===== src/rtl/qfmt_bcd_if.sv =====
// Quotient-to-BCD conversion bus: divider-side inputs plus decimal result outputs.
interface qfmt_bcd_if;
  logic [31:0] in_data;
  logic        in_valid;
  logic        in_warn;
  logic [19:0] int_bcd;
  logic [15:0] frac_bcd;
  logic        neg;
  logic        err;
  logic        out_valid;
  logic        busy;

  // Upstream / consumer side: drives the divider result, observes the decimal result.
  modport master (
    output in_data, in_valid, in_warn,
    input  int_bcd, frac_bcd, neg, err, out_valid, busy
  );

  // Converter side.
  modport slave (
    input  in_data, in_valid, in_warn,
    output int_bcd, frac_bcd, neg, err, out_valid, busy
  );
endinterface


===== src/rtl/qfmt_bcd.sv =====
// Sign-magnitude Q15.16 to BCD converter.
// Integer part: 15-step double-dabble into 5 digits. Fraction: 4 truncating x10 steps.
// Results are staged internally and published together on a one-cycle out_valid pulse.
module qfmt_bcd (
  input logic        clk,
  input logic        rst_n,
  qfmt_bcd_if.slave  bus
);

  localparam logic [1:0] ST_IDLE      = 2'd0;
  localparam logic [1:0] ST_CONV_INT  = 2'd1;
  localparam logic [1:0] ST_CONV_FRAC = 2'd2;
  localparam logic [1:0] ST_DONE      = 2'd3;

  localparam logic [3:0] INT_LAST  = 4'd14;
  localparam logic [3:0] FRAC_LAST = 4'd3;

  logic [1:0]  state_r;
  logic [3:0]  cnt_r;
  logic        valid_prev_r;
  logic        warn_prev_r;
  logic [14:0] int_sr_r;
  logic [15:0] frac_r;
  logic [19:0] int_acc_r;
  logic [15:0] frac_acc_r;
  logic        sign_r;
  logic [19:0] int_bcd_r;
  logic [15:0] frac_bcd_r;
  logic        neg_r;
  logic        err_r;
  logic        out_valid_r;
  logic        busy_r;

  logic        valid_rise_s;
  logic        warn_rise_s;
  logic [19:0] dabble_s;
  logic [19:0] frac_prod_s;

  // One double-dabble step: add 3 to every digit >= 5, then shift in the next bit.
  function automatic logic [19:0] dabble_step(input logic [19:0] bcd, input logic shift_bit);
    logic [19:0] adj;
    adj = bcd;
    for (int k = 0; k < 5; k++) begin
      if (bcd[4*k +: 4] >= 4'd5) begin
        adj[4*k +: 4] = bcd[4*k +: 4] + 4'd3;
      end else begin
        adj[4*k +: 4] = bcd[4*k +: 4];
      end
    end
    return {adj[18:0], shift_bit};
  endfunction

  // Edge detection and per-step datapath values.
  always_comb begin
    valid_rise_s = bus.in_valid & ~valid_prev_r;
    warn_rise_s  = bus.in_warn & ~warn_prev_r;
    dabble_s     = dabble_step(int_acc_r, int_sr_r[14]);
    frac_prod_s  = {4'd0, frac_r} * 20'd10;
  end

  // Previous-value flags for the two level inputs; cleared by reset so a high level
  // at release counts as a fresh rising edge.
  always_ff @(posedge clk) begin
    if (!rst_n) begin
      valid_prev_r <= 1'b0;
      warn_prev_r  <= 1'b0;
    end else begin
      valid_prev_r <= bus.in_valid;
      warn_prev_r  <= bus.in_warn;
    end
  end

  // Conversion FSM, staging registers and published outputs.
  always_ff @(posedge clk) begin
    if (!rst_n) begin
      state_r     <= ST_IDLE;
      cnt_r       <= 4'd0;
      int_sr_r    <= 15'd0;
      frac_r      <= 16'd0;
      int_acc_r   <= 20'd0;
      frac_acc_r  <= 16'd0;
      sign_r      <= 1'b0;
      int_bcd_r   <= 20'd0;
      frac_bcd_r  <= 16'd0;
      neg_r       <= 1'b0;
      err_r       <= 1'b0;
      out_valid_r <= 1'b0;
      busy_r      <= 1'b0;
    end else begin
      out_valid_r <= 1'b0;
      if (warn_rise_s) begin
        // Divide-by-zero pre-empts everything, including a simultaneous valid edge.
        state_r     <= ST_IDLE;
        cnt_r       <= 4'd0;
        int_bcd_r   <= 20'd0;
        frac_bcd_r  <= 16'd0;
        neg_r       <= 1'b0;
        err_r       <= 1'b1;
        out_valid_r <= 1'b1;
        busy_r      <= 1'b0;
      end else begin
        case (state_r)
          ST_IDLE: begin
            if (valid_rise_s) begin
              int_sr_r   <= bus.in_data[30:16];
              frac_r     <= bus.in_data[15:0];
              // Negative zero is reported as positive.
              sign_r     <= bus.in_data[31] & (|bus.in_data[30:0]);
              int_acc_r  <= 20'd0;
              frac_acc_r <= 16'd0;
              cnt_r      <= 4'd0;
              busy_r     <= 1'b1;
              state_r    <= ST_CONV_INT;
            end else begin
              state_r    <= ST_IDLE;
            end
          end
          ST_CONV_INT: begin
            int_acc_r <= dabble_s;
            int_sr_r  <= {int_sr_r[13:0], 1'b0};
            if (cnt_r == INT_LAST) begin
              cnt_r   <= 4'd0;
              state_r <= ST_CONV_FRAC;
            end else begin
              cnt_r   <= cnt_r + 4'd1;
            end
          end
          ST_CONV_FRAC: begin
            // Integer part of frac*10 is the next decimal digit; the rest carries on.
            frac_r     <= frac_prod_s[15:0];
            frac_acc_r <= {frac_acc_r[11:0], frac_prod_s[19:16]};
            if (cnt_r == FRAC_LAST) begin
              cnt_r   <= 4'd0;
              state_r <= ST_DONE;
            end else begin
              cnt_r   <= cnt_r + 4'd1;
            end
          end
          ST_DONE: begin
            int_bcd_r   <= int_acc_r;
            frac_bcd_r  <= frac_acc_r;
            neg_r       <= sign_r;
            err_r       <= 1'b0;
            out_valid_r <= 1'b1;
            busy_r      <= 1'b0;
            state_r     <= ST_IDLE;
          end
          default: begin
            state_r <= ST_IDLE;
            cnt_r   <= 4'd0;
            busy_r  <= 1'b0;
          end
        endcase
      end
    end
  end

  assign bus.int_bcd   = int_bcd_r;
  assign bus.frac_bcd  = frac_bcd_r;
  assign bus.neg       = neg_r;
  assign bus.err       = err_r;
  assign bus.out_valid = out_valid_r;
  assign bus.busy      = busy_r;

endmodule


===== src/flat_wrapper.sv =====
// flat-port wrapper written by rule: the top's interface ports become plain ports
module qfmt_bcd_flat 
  (clk, rst_n, bus_in_data, bus_in_valid, bus_in_warn, bus_int_bcd, bus_frac_bcd, bus_neg, bus_err, bus_out_valid, bus_busy);
  qfmt_bcd_if bus_i ();
  input logic clk;
  input logic rst_n;
  input wire logic [$bits(bus_i.in_data)-1:0] bus_in_data;
  input wire logic [$bits(bus_i.in_valid)-1:0] bus_in_valid;
  input wire logic [$bits(bus_i.in_warn)-1:0] bus_in_warn;
  output wire logic [$bits(bus_i.int_bcd)-1:0] bus_int_bcd;
  output wire logic [$bits(bus_i.frac_bcd)-1:0] bus_frac_bcd;
  output wire logic [$bits(bus_i.neg)-1:0] bus_neg;
  output wire logic [$bits(bus_i.err)-1:0] bus_err;
  output wire logic [$bits(bus_i.out_valid)-1:0] bus_out_valid;
  output wire logic [$bits(bus_i.busy)-1:0] bus_busy;
  assign bus_i.in_data = bus_in_data;
  assign bus_i.in_valid = bus_in_valid;
  assign bus_i.in_warn = bus_in_warn;
  assign bus_int_bcd = bus_i.int_bcd;
  assign bus_frac_bcd = bus_i.frac_bcd;
  assign bus_neg = bus_i.neg;
  assign bus_err = bus_i.err;
  assign bus_out_valid = bus_i.out_valid;
  assign bus_busy = bus_i.busy;
  qfmt_bcd u_core (.clk(clk), .rst_n(rst_n), .bus(bus_i));
endmodule

===== config.mk =====
export PLATFORM = asap7
export DESIGN_NAME = qfmt_bcd_flat
export DESIGN_NICKNAME = d
export VERILOG_FILES = /design/src/rtl/qfmt_bcd_if.sv /design/src/rtl/qfmt_bcd.sv /design/src/flat_wrapper.sv
export SDC_FILE = /design/constraint.sdc
export NUM_CORES = 1
export LEC_CHECK = 0
export BUFFER_PORTS_ARGS = -buffer_cell BUFx2_ASAP7_75t_R
export CAP_MARGIN = 0
export CORE_UTILIZATION = 61
export CORNER = TC
export CTS_BUF_LIST = BUFx4_ASAP7_75t_R
export DETAILED_ROUTE_END_ITERATION = 16
export MAX_ROUTING_LAYER = M5
export PLACE_DENSITY = 0.83
export SLEW_MARGIN = 25
export SYNTH_ARGS = -nofsm -noshare
export SYNTH_HDL_FRONTEND = slang
export SYNTH_SLANG_ARGS = --single-unit
export TNS_END_PERCENT = 5

===== constraint.sdc =====
# times in ps, capacitances in fF
create_clock -name clk -period 481 [get_ports clk]
set_input_delay 24.05 -clock clk [delete_from_list [all_inputs] [get_ports clk]]
set_output_delay 24.05 -clock clk [all_outputs]
set_load 1 [all_outputs]

# Word-level counts from Yosys, hierarchy flattened
# Cells that the tools add are included.
# word_totals
inputBits,36
wordCells,83
ff_bits,116
output_inout_bits,40
# op_classes
add_sub_neg,6
n_mul,1
order_cmp,5
n_mux,27
n_bitwise,7
eq_ne,8
reduce_logical,14
# op_table
op,count
16-bit one-hot mux with 2 select lines,2
20-bit one-hot mux with 2 select lines,1
16-bit 2-to-1 mux,2
31-bit OR reduction,1
15-bit one-hot mux with 2 select lines,1
4-bit 2-to-1 mux,7
4-bit by 3-bit greater-or-equal comparator with 1-bit output (second input constant),5
20-bit 2-to-1 mux,1
16-bit by 3-bit multiplier with 19-bit output (second input constant),1
4-bit by 2-bit adder with 4-bit output (second input constant),4
15-bit 2-to-1 mux,1
4-bit one-hot mux with 3 select lines,1
3-bit AND reduction,3
2-bit one-hot mux with 4 select lines,1
2-bit nonzero test,4
1-bit 2-to-1 mux,6
2-bit by 1-bit inequality test with 1-bit output (second input constant),3
2-bit AND reduction,3
4-bit by 1-bit adder with 4-bit output (second input constant),1
2-bit == test (second input constant),2
4-bit by 2-bit == test with 1-bit output (second input constant),1
4-bit == test (second input constant),1
2-bit 2-to-1 mux,2
1-bit NOT,4
8 further kinds,10

# Depth between registers and ports, before layout
# Gate-level depths: netlist of the first run.
# logic_depth
word_depth,4
ltp_mapped,11
depth_no_buf,10

# Worst setup path after synthesis of the first run
# OpenSTA, ideal clock, no wires.
# synth_timing
path_kind,flip-flop to flip-flop
startpoint,reg u_core.frac_r[10]
endpoint,reg u_core.frac_acc_r[1]
arrival_ps,388.5
path_stages_with_launch,12
setup_slack_ps,86.1
synth_period_minus_slack_ps,394.9
required_ps,474.7
path_buffers,1
setup_ps,6.3
path_cell_list,DFFHQNx1 BUFx3 NOR2x1 FAx1 NOR2x1 AOI22x1 AOI211x1 OA211x2 OR3x1 OR3x1 XNOR2x1 AO32x1
# synth_between
elab_chain_len,2
# synth_rtl
item,line,rtl
"start, declared",qfmt_bcd.sv:23,logic [15:0] frac_r;
"start signal, assigned",qfmt_bcd.sv:106,frac_r <= bus.in_data[15:0];
"start signal, assigned",qfmt_bcd.sv:130,frac_r <= frac_prod_s[15:0];
16-bit by 3-bit multiplier with 19-bit output,qfmt_bcd.sv:58,"frac_prod_s = {4'd0, frac_r} * 20'd10;"
16-bit one-hot mux with 2 select lines,qfmt_bcd.sv:102,case (state_r)
"end signal, assigned",qfmt_bcd.sv:131,"frac_acc_r <= {frac_acc_r[11:0], frac_prod_s[19:16]};"
"end, declared",qfmt_bcd.sv:25,logic [15:0] frac_acc_r;
# Every way passes these cells.
# A chain may end at the register's enable or synchronous reset.

# Worst setup path in the final report of the first run
# layout_timing
startpoint,reg u_core.frac_r[13]
endpoint,reg u_core.frac_acc_r[1]
# Same word-level chain as after synthesis.

==> flow_metrics.tcl, run 1 <==
set metrics [dict create \
    cts-htree-levels 4 \
    fmax_mhz 2290 \
    via_per_inst 7.51 \
    dieArea_um2 222 \
    root_buffer "BUFx4" \
    wire_per_inst_um 1.93 \
    nets 931 \
    peakVddDrop_mv 1.93 \
    final_cell_mix "DFFHQNx1 (116), BUFx2 (106), INVx1 (89)" \
    detail-route-antenna-nets 0 \
    slew_headroom 0.377 \
    grt_first_pass_wirelength_um 3190 \
    clkTransAtPathRegs_ps 22 \
    drcViolationCount 0 \
    cpMostUsedCell "OR3x1" \
    yosysTopAreaCellShare 0.333 \
    drive_above_1_share 0.407 \
    grt_overflow 0 \
    grt_pass1_vias 6899 \
    min_period_ps 436 \
    ff2ff_path_depth 10 \
    cts_buffers 17 \
    dp_hpwl_um 1350 \
    synthesis.area_um2 101 \
    p_sw_mw 0.174 \
    drv_cap 0 \
    holdPathEnd "u_core.int_sr_r[14]" \
    skew_ps 5.05 \
    cp_data_required_time_ps 550 \
    rows 47 \
    yosysUniqueCellTypes 36 \
    insertion_delay_ps 75 \
    hold_depth 4 \
    yosysTopAreaCell "DFFHQNx1" \
    cts_tree "done" \
    switching_share 0.298 \
    gp_congestion 0.617 \
    critPathKind "reg2reg" \
    rsz0062_at_grt "false" \
    syn_nets 858 \
    hp-start "bus_in_data[30]" \
    grt_max_degree 80 \
    drtIter0Drc 220 \
    critPathMaxStageDelay_ps 84 \
    hold_viol 0 \
    worstSetupStartpointType "register" \
    worst_slew_pin_slew_ps 199 \
    dieWidth_um 14.9 \
    portBuffers 75 \
    die_h_um 14.9 \
    power_frac_seq 0.519 \
    finalMaxSlewViolations 0 \
    cp_max_fo 7 \
    synthTopCellsByArea "DFFHQNx1 (33%), OA211x2 (7.8%), NAND2x1 (6.9%)" \
    intPower_mw 0.410 \
    cts_buffer_depth 2 \
    ys_seq_elements 116 \
    r2r_slack_ps 45 \
    power.density_nw_per_um2 5250 \
    r2r_end "u_core.frac_acc_r[1]" \
    ios 76 \
    seq_area_frac_synth 0.333 \
    final_common_cell "DFFHQNx1" \
    critPathArrivalTime_ps 505 \
    setup_viol 0 \
    fin_setup_tns_ps 0 \
    clkSinkCount 116 \
    finalNonFillerCells 1000 \
    p_leak_nw 107 \
    p_comb_frac 0.149 \
    syn_area_per_cell_um2 0.124 \
    synthArstFlopShare 0 \
    r2r-start "u_core.frac_r[13]" \
    fin_crit_sh 0.907 \
    grtUsageTotal 0.139 \
    slowest_stage "FAx1" \
    drt_pass1_iterations 4 \
    coreArea_um2 163 \
    synth_warnings 1 \
    hold_path.class "in2reg" \
    p_clk_frac 0.332 \
    initial_core_util 0.622 \
    drt_wl_total_um 1930 \
    netlist_instances 820 \
    antenna_cells 0 \
    crit_path_end_kind "register" \
    vias 7511 \
    synthToLayoutAreaGrowth_pct 9.47 \
    synth_top_flop_cell "DFFHQNx1" \
    crit_chain "INVx1 > FAx1 > NOR2x1 > AOI22x1 > AOI211x1 > OA211x2 > OR3x1 > OR3x1 > XNOR2x1 > AO32x1" \
    placed_cells 937 \
    status "complete, no violations" \
]
[critical path, delay by kind of cell, from the launching register on]
kind	cells	cell delay, ps
flip-flops	1	75
AND/OR/NAND/NOR	3	89
AO/OA/AOI/OAI	4	117
buffers and inverters	1	43
adder cells (fa/ha/maj)	1	84
XOR/XNOR	1	21
[through the flow]
stage / hold WS [ps] / instance area, um^2 / power, mW / setup slack [ps] / util
floorplan: 31.0 / 101 / 0.385 / 86.1 / -
global placement: 52.0 / 106 / 0.395 / 70.7 / 0.650
detailed placement: 52.1 / 106 / 0.397 / 57.2 / 0.650
CTS: 0.985 / 111 / 0.583 / 49.2 / 0.680
global route: 0.615 / 111 / 0.598 / 32.0 / 0.681
finish: 2.64 / 111 / 0.584 / 44.9 / 0.681
[cell usage after synthesis, types with 20 or more instances]
cell type and number:
AOI211x1 20, BUFx2 56, NAND2x1 80, AND3x1 29, NOR2x1 39, INVx1 90
OA211x2 68, DFFHQNx1 116, OR3x1 34, OA21x2 52, AO21x1 43, XNOR2x2 21
AND2x2 40
[sequential cells by signal, indices dropped and copies added (netlist names), 2 cells and up]
signal               count
u_core.int_sr_r         15
u_core.cnt_r             4
u_core.bus.int_bcd      20
u_core.bus.frac_bcd     16
u_core.state_r           2
u_core.frac_r           16
u_core.frac_acc_r       16
u_core.int_acc_r        20
[power by group through the flow]
stage	Sequential [mW]	Combinational, mW	Clock [mW]
floorplan	0.310	0.0748	0
global placement	0.314	0.0807	0
detailed placement	0.315	0.0819	0
CTS	0.303	0.0861	0.194
global route	0.303	0.0910	0.204
finish	0.303	0.0872	0.194
[how the worst max path moves through the flow]
stage	endpoint	slack (ps)	cells past startpoint	from
after floorplan	u_core.frac_acc_r[1]	86	11	u_core.frac_r[10]
after global placement	u_core.frac_acc_r[1]	71	10	u_core.frac_r[13]
after detailed placement	u_core.frac_acc_r[1]	57	10	u_core.frac_r[13]
after CTS	u_core.frac_acc_r[1]	49	10	u_core.frac_r[13]
after global routing	u_core.frac_acc_r[1]	32	10	u_core.frac_r[13]
final	u_core.frac_acc_r[1]	45	10	u_core.frac_r[13]
[metal layers]
| metal | vias up | wire, um | track usage |
|---|---|---|---|
| M7 | - | 0 | - |
| M6 | 0 | 0 | - |
| M5 | 0 | 58 | 0.0321 |
| M4 | 74 | 175 | 0.0286 |
| M3 | 470 | 961 | 0.215 |
| M2 | 4006 | 736 | 0.243 |
| M1 | 2961 | - | - |
[kinds of logic (layout without fill, tap and decap cells)]
kind of cell | Yosys count | count (layout) | synth area share
and+or+nand+nor | 267 | 267 | 0.237
DFF | 116 | 116 | 0.333
adders and majority gates | 5 | 5 | 0.00790
AOI/OAI and AO/OA | 241 | 241 | 0.277
buffers and inverters | 155 | 241 | 0.0873
xor gates and xnor gates | 36 | 36 | 0.0575
[what timing repair did]
action                    CTS  global route
setup buffers               0             0
hold endpoints to repair   27             2
hold buffers               29             2
resized for setup           0             0
[area by class of cell]
type | count | area (um^2)
Fill cell | 805 | 52.0
Clock inverter | 15 | 1.15
Inverter | 91 | 4.01
Tap cell | 94 | 2.74
Multi-Input combinational cell | 549 | 58.8
Sequential cell | 116 | 33.8
Clock buffer | 17 | 1.74
Timing Repair Buffer | 118 | 8.84
Note: power is estimated with default switching activity, not from simulation.
==> inputs of run 2 (changes only) <==
ABC_AREA = 1   (was unset)
CAP_MARGIN = unset   (was 0)
PLACE_DENSITY = 0.84   (was 0.83)
==> flow_metrics.tcl, run 2 <==
set metrics [dict create \
    yosysTopAreaCellShare 0.356 \
    die_h_um 14.5 \
    yosysUniqueCellTypes 35 \
    yosysTopAreaCell "DFFHQNx1" \
    coreArea_um2 151 \
    hold_path.class "in2reg" \
    clkSinkCount 116 \
    grt_max_degree 77 \
    clkTransAtPathRegs_ps 23 \
    grt_pass1_vias 6373 \
    holdWs_ps 5.52 \
    hold_viol 0 \
    vias 6700 \
    via_per_inst 6.84 \
    dp_hpwl_um 1220 \
    peakVddDrop_mv 1.95 \
    synthesis.area_um2 94.9 \
    critPathArrivalTime_ps 442 \
    cts_buffers 17 \
    ys_seq_elements 116 \
    placed_cells 902 \
    slew_headroom 0.470 \
    drt_pass1_iterations 4 \
    critPathKind "reg2reg" \
    detail-route-antenna-nets 0 \
    grtUsageTotal 0.133 \
    fmax_mhz 2600 \
    r2r-start "u_core.frac_r[11]" \
    insertion_delay_ps 74 \
    worst_slew_pin_slew_ps 170 \
    finalMaxSlewViolations 0 \
    hp-start "bus_in_data[0]" \
    dieArea_um2 209 \
    seq_area_frac_synth 0.356 \
    cts-htree-levels 4 \
    portBuffers 75 \
    holdPathEnd "u_core.frac_r[0]" \
    drv_cap 0 \
    synthToLayoutAreaGrowth_pct 13.3 \
    cts_resized 0 \
    initial_core_util 0.629 \
    drive_above_1_share 0.361 \
    syn_area_per_cell_um2 0.123 \
    skew_ps 4.73 \
    synth.cells.most_frequent "DFFHQNx1 (116), INVx1 (102), NAND2x1 (96)" \
    root_buffer "BUFx4" \
    synthTopCellsByArea "DFFHQNx1 (36%), NAND2x1 (8.8%), OA211x2 (7.0%)" \
    final_cell_mix "BUFx2 (116), DFFHQNx1 (116), INVx1 (102)" \
    ff2ff_path_depth 11 \
    synth_most_common_cell "DFFHQNx1" \
    r2r_slack_ps 96 \
    status "complete, no violations" \
    p_leak_nw 102 \
    gp_congestion 0.663 \
    syn_nets 809 \
    drtIter0Drc 158 \
    setup_viol 0 \
    cts_buffer_depth 2 \
    min_period_ps 385 \
    grt_overflow 0 \
    fin_setup_tns_ps 0 \
    rows 45 \
    cp_data_required_time_ps 538 \
    wire_per_inst_um 1.72 \
    drt_wl_total_um 1690 \
    cp_max_fo 5 \
    nets 914 \
    crit_path_end_kind "register" \
    r2r_end "u_core.frac_acc_r[1]" \
    fillerInstances 744 \
    synth_top_flop_cell "DFFHQNx1" \
    synth_warnings 1 \
    finalNonFillerCells 979 \
    worstSetupStartpointType "register" \
    grt_first_pass_wirelength_um 2830 \
    netlist_instances 771 \
    rsz0062_at_grt "false" \
    dieWidth_um 14.5 \
    cts_tree "done" \
    hold_depth 4 \
    synthArstFlopShare 0 \
    antenna_cells 0 \
    drcViolationCount 0 \
    fin_crit_sh 0.800 \
    ios 76 \
    power.density_nw_per_um2 5530 \
]
run 2: power breakdown:
| part | total, mW | leakage (nW) | switching (mW) | internal, mW |
|---|---|---|---|---|
| clock network | 0.200 | 3.54 | 0.122 | 0.0783 |
| registers | 0.303 | 25.6 | 0.00971 | 0.294 |
| logic | 0.0912 | 72.6 | 0.0487 | 0.0424 |
run 2: cell families (layout without fill, tap and decap cells):
kind of cell / after synthesis / after routing / synth area share
AO/OA/AOI/OAI: 219 / 219 / 0.257
XOR/XNOR: 35 / 35 / 0.0596
adder cells (fa/ha/maj): 2 / 2 / 0.00430
buffers and inverters: 150 / 268 / 0.0880
flip-flops: 116 / 116 / 0.356
AND/OR/NAND/NOR: 249 / 249 / 0.235
run 2: cell type report:
type | count | area [um^2] | area share
Clock buffer | 17 | 1.74 | 0.0161
Clock inverter | 15 | 1.72 | 0.0160
Inverter | 109 | 4.94 | 0.0459
Multi-Input combinational cell | 505 | 52.8 | 0.490
Sequential cell | 116 | 33.8 | 0.314
Tap cell | 90 | 2.62 | 0.0244
Timing Repair Buffer | 127 | 10.0 | 0.0930
run 2: per-layer routing:
layer	vias up	global-route usage	routed length, um	share of wire
M4	60	0.0336	166	0.098
M1	2737	-	-	-
M6	0	-	0	0
M5	0	0.0328	50	0.030
M7	-	-	0	0
M2	3549	0.223	626	0.37
M3	354	0.207	844	0.50
run 2: worst max-delay path, stage by stage (launching register included):
cell and delay (ps):
DFFHQNx1 74, INVx1 34, FAx1 81, INVx1 37, AND3x1 33, NOR2x1 18
OAI21x1 17, AOI21x1 12, NAND2x1 18, OR2x2 22, NAND2x1 9, AOI21x1 12
run 2: repair_timing:
action,4_1_cts,5_1_grt
endpoints found under the setup margin,0,0
endpoints found under the hold margin,31,3
hold buffers,38,3
setup buffers,0,0
run 2: worst max path at each step:
stage	from	slack, ps	endpoint	cells after the start
global route	u_core.frac_r[11]	79	u_core.frac_acc_r[1]	11
finish	u_core.frac_r[11]	96	u_core.frac_acc_r[1]	11
CTS	u_core.frac_r[11]	97	u_core.frac_acc_r[1]	11
global placement	u_core.frac_r[13]	115	u_core.frac_acc_r[1]	11
detailed placement	u_core.frac_r[11]	105	u_core.frac_acc_r[1]	11
floorplan	u_core.frac_r[13]	127	u_core.frac_acc_r[1]	11
run 2: per-stage QoR:
stage | utilization | area [um^2] | total power, mW | setup slack [ps]
2_1_floorplan | - | 94.9 | 0.389 | 127
3_5_place_dp | 0.664 | 100 | 0.400 | 105
6_report | 0.713 | 108 | 0.595 | 96.1
3_3_place_gp | 0.664 | 100 | 0.398 | 115
5_1_grt | 0.713 | 108 | 0.612 | 79.0
4_1_cts | 0.705 | 106 | 0.595 | 96.6
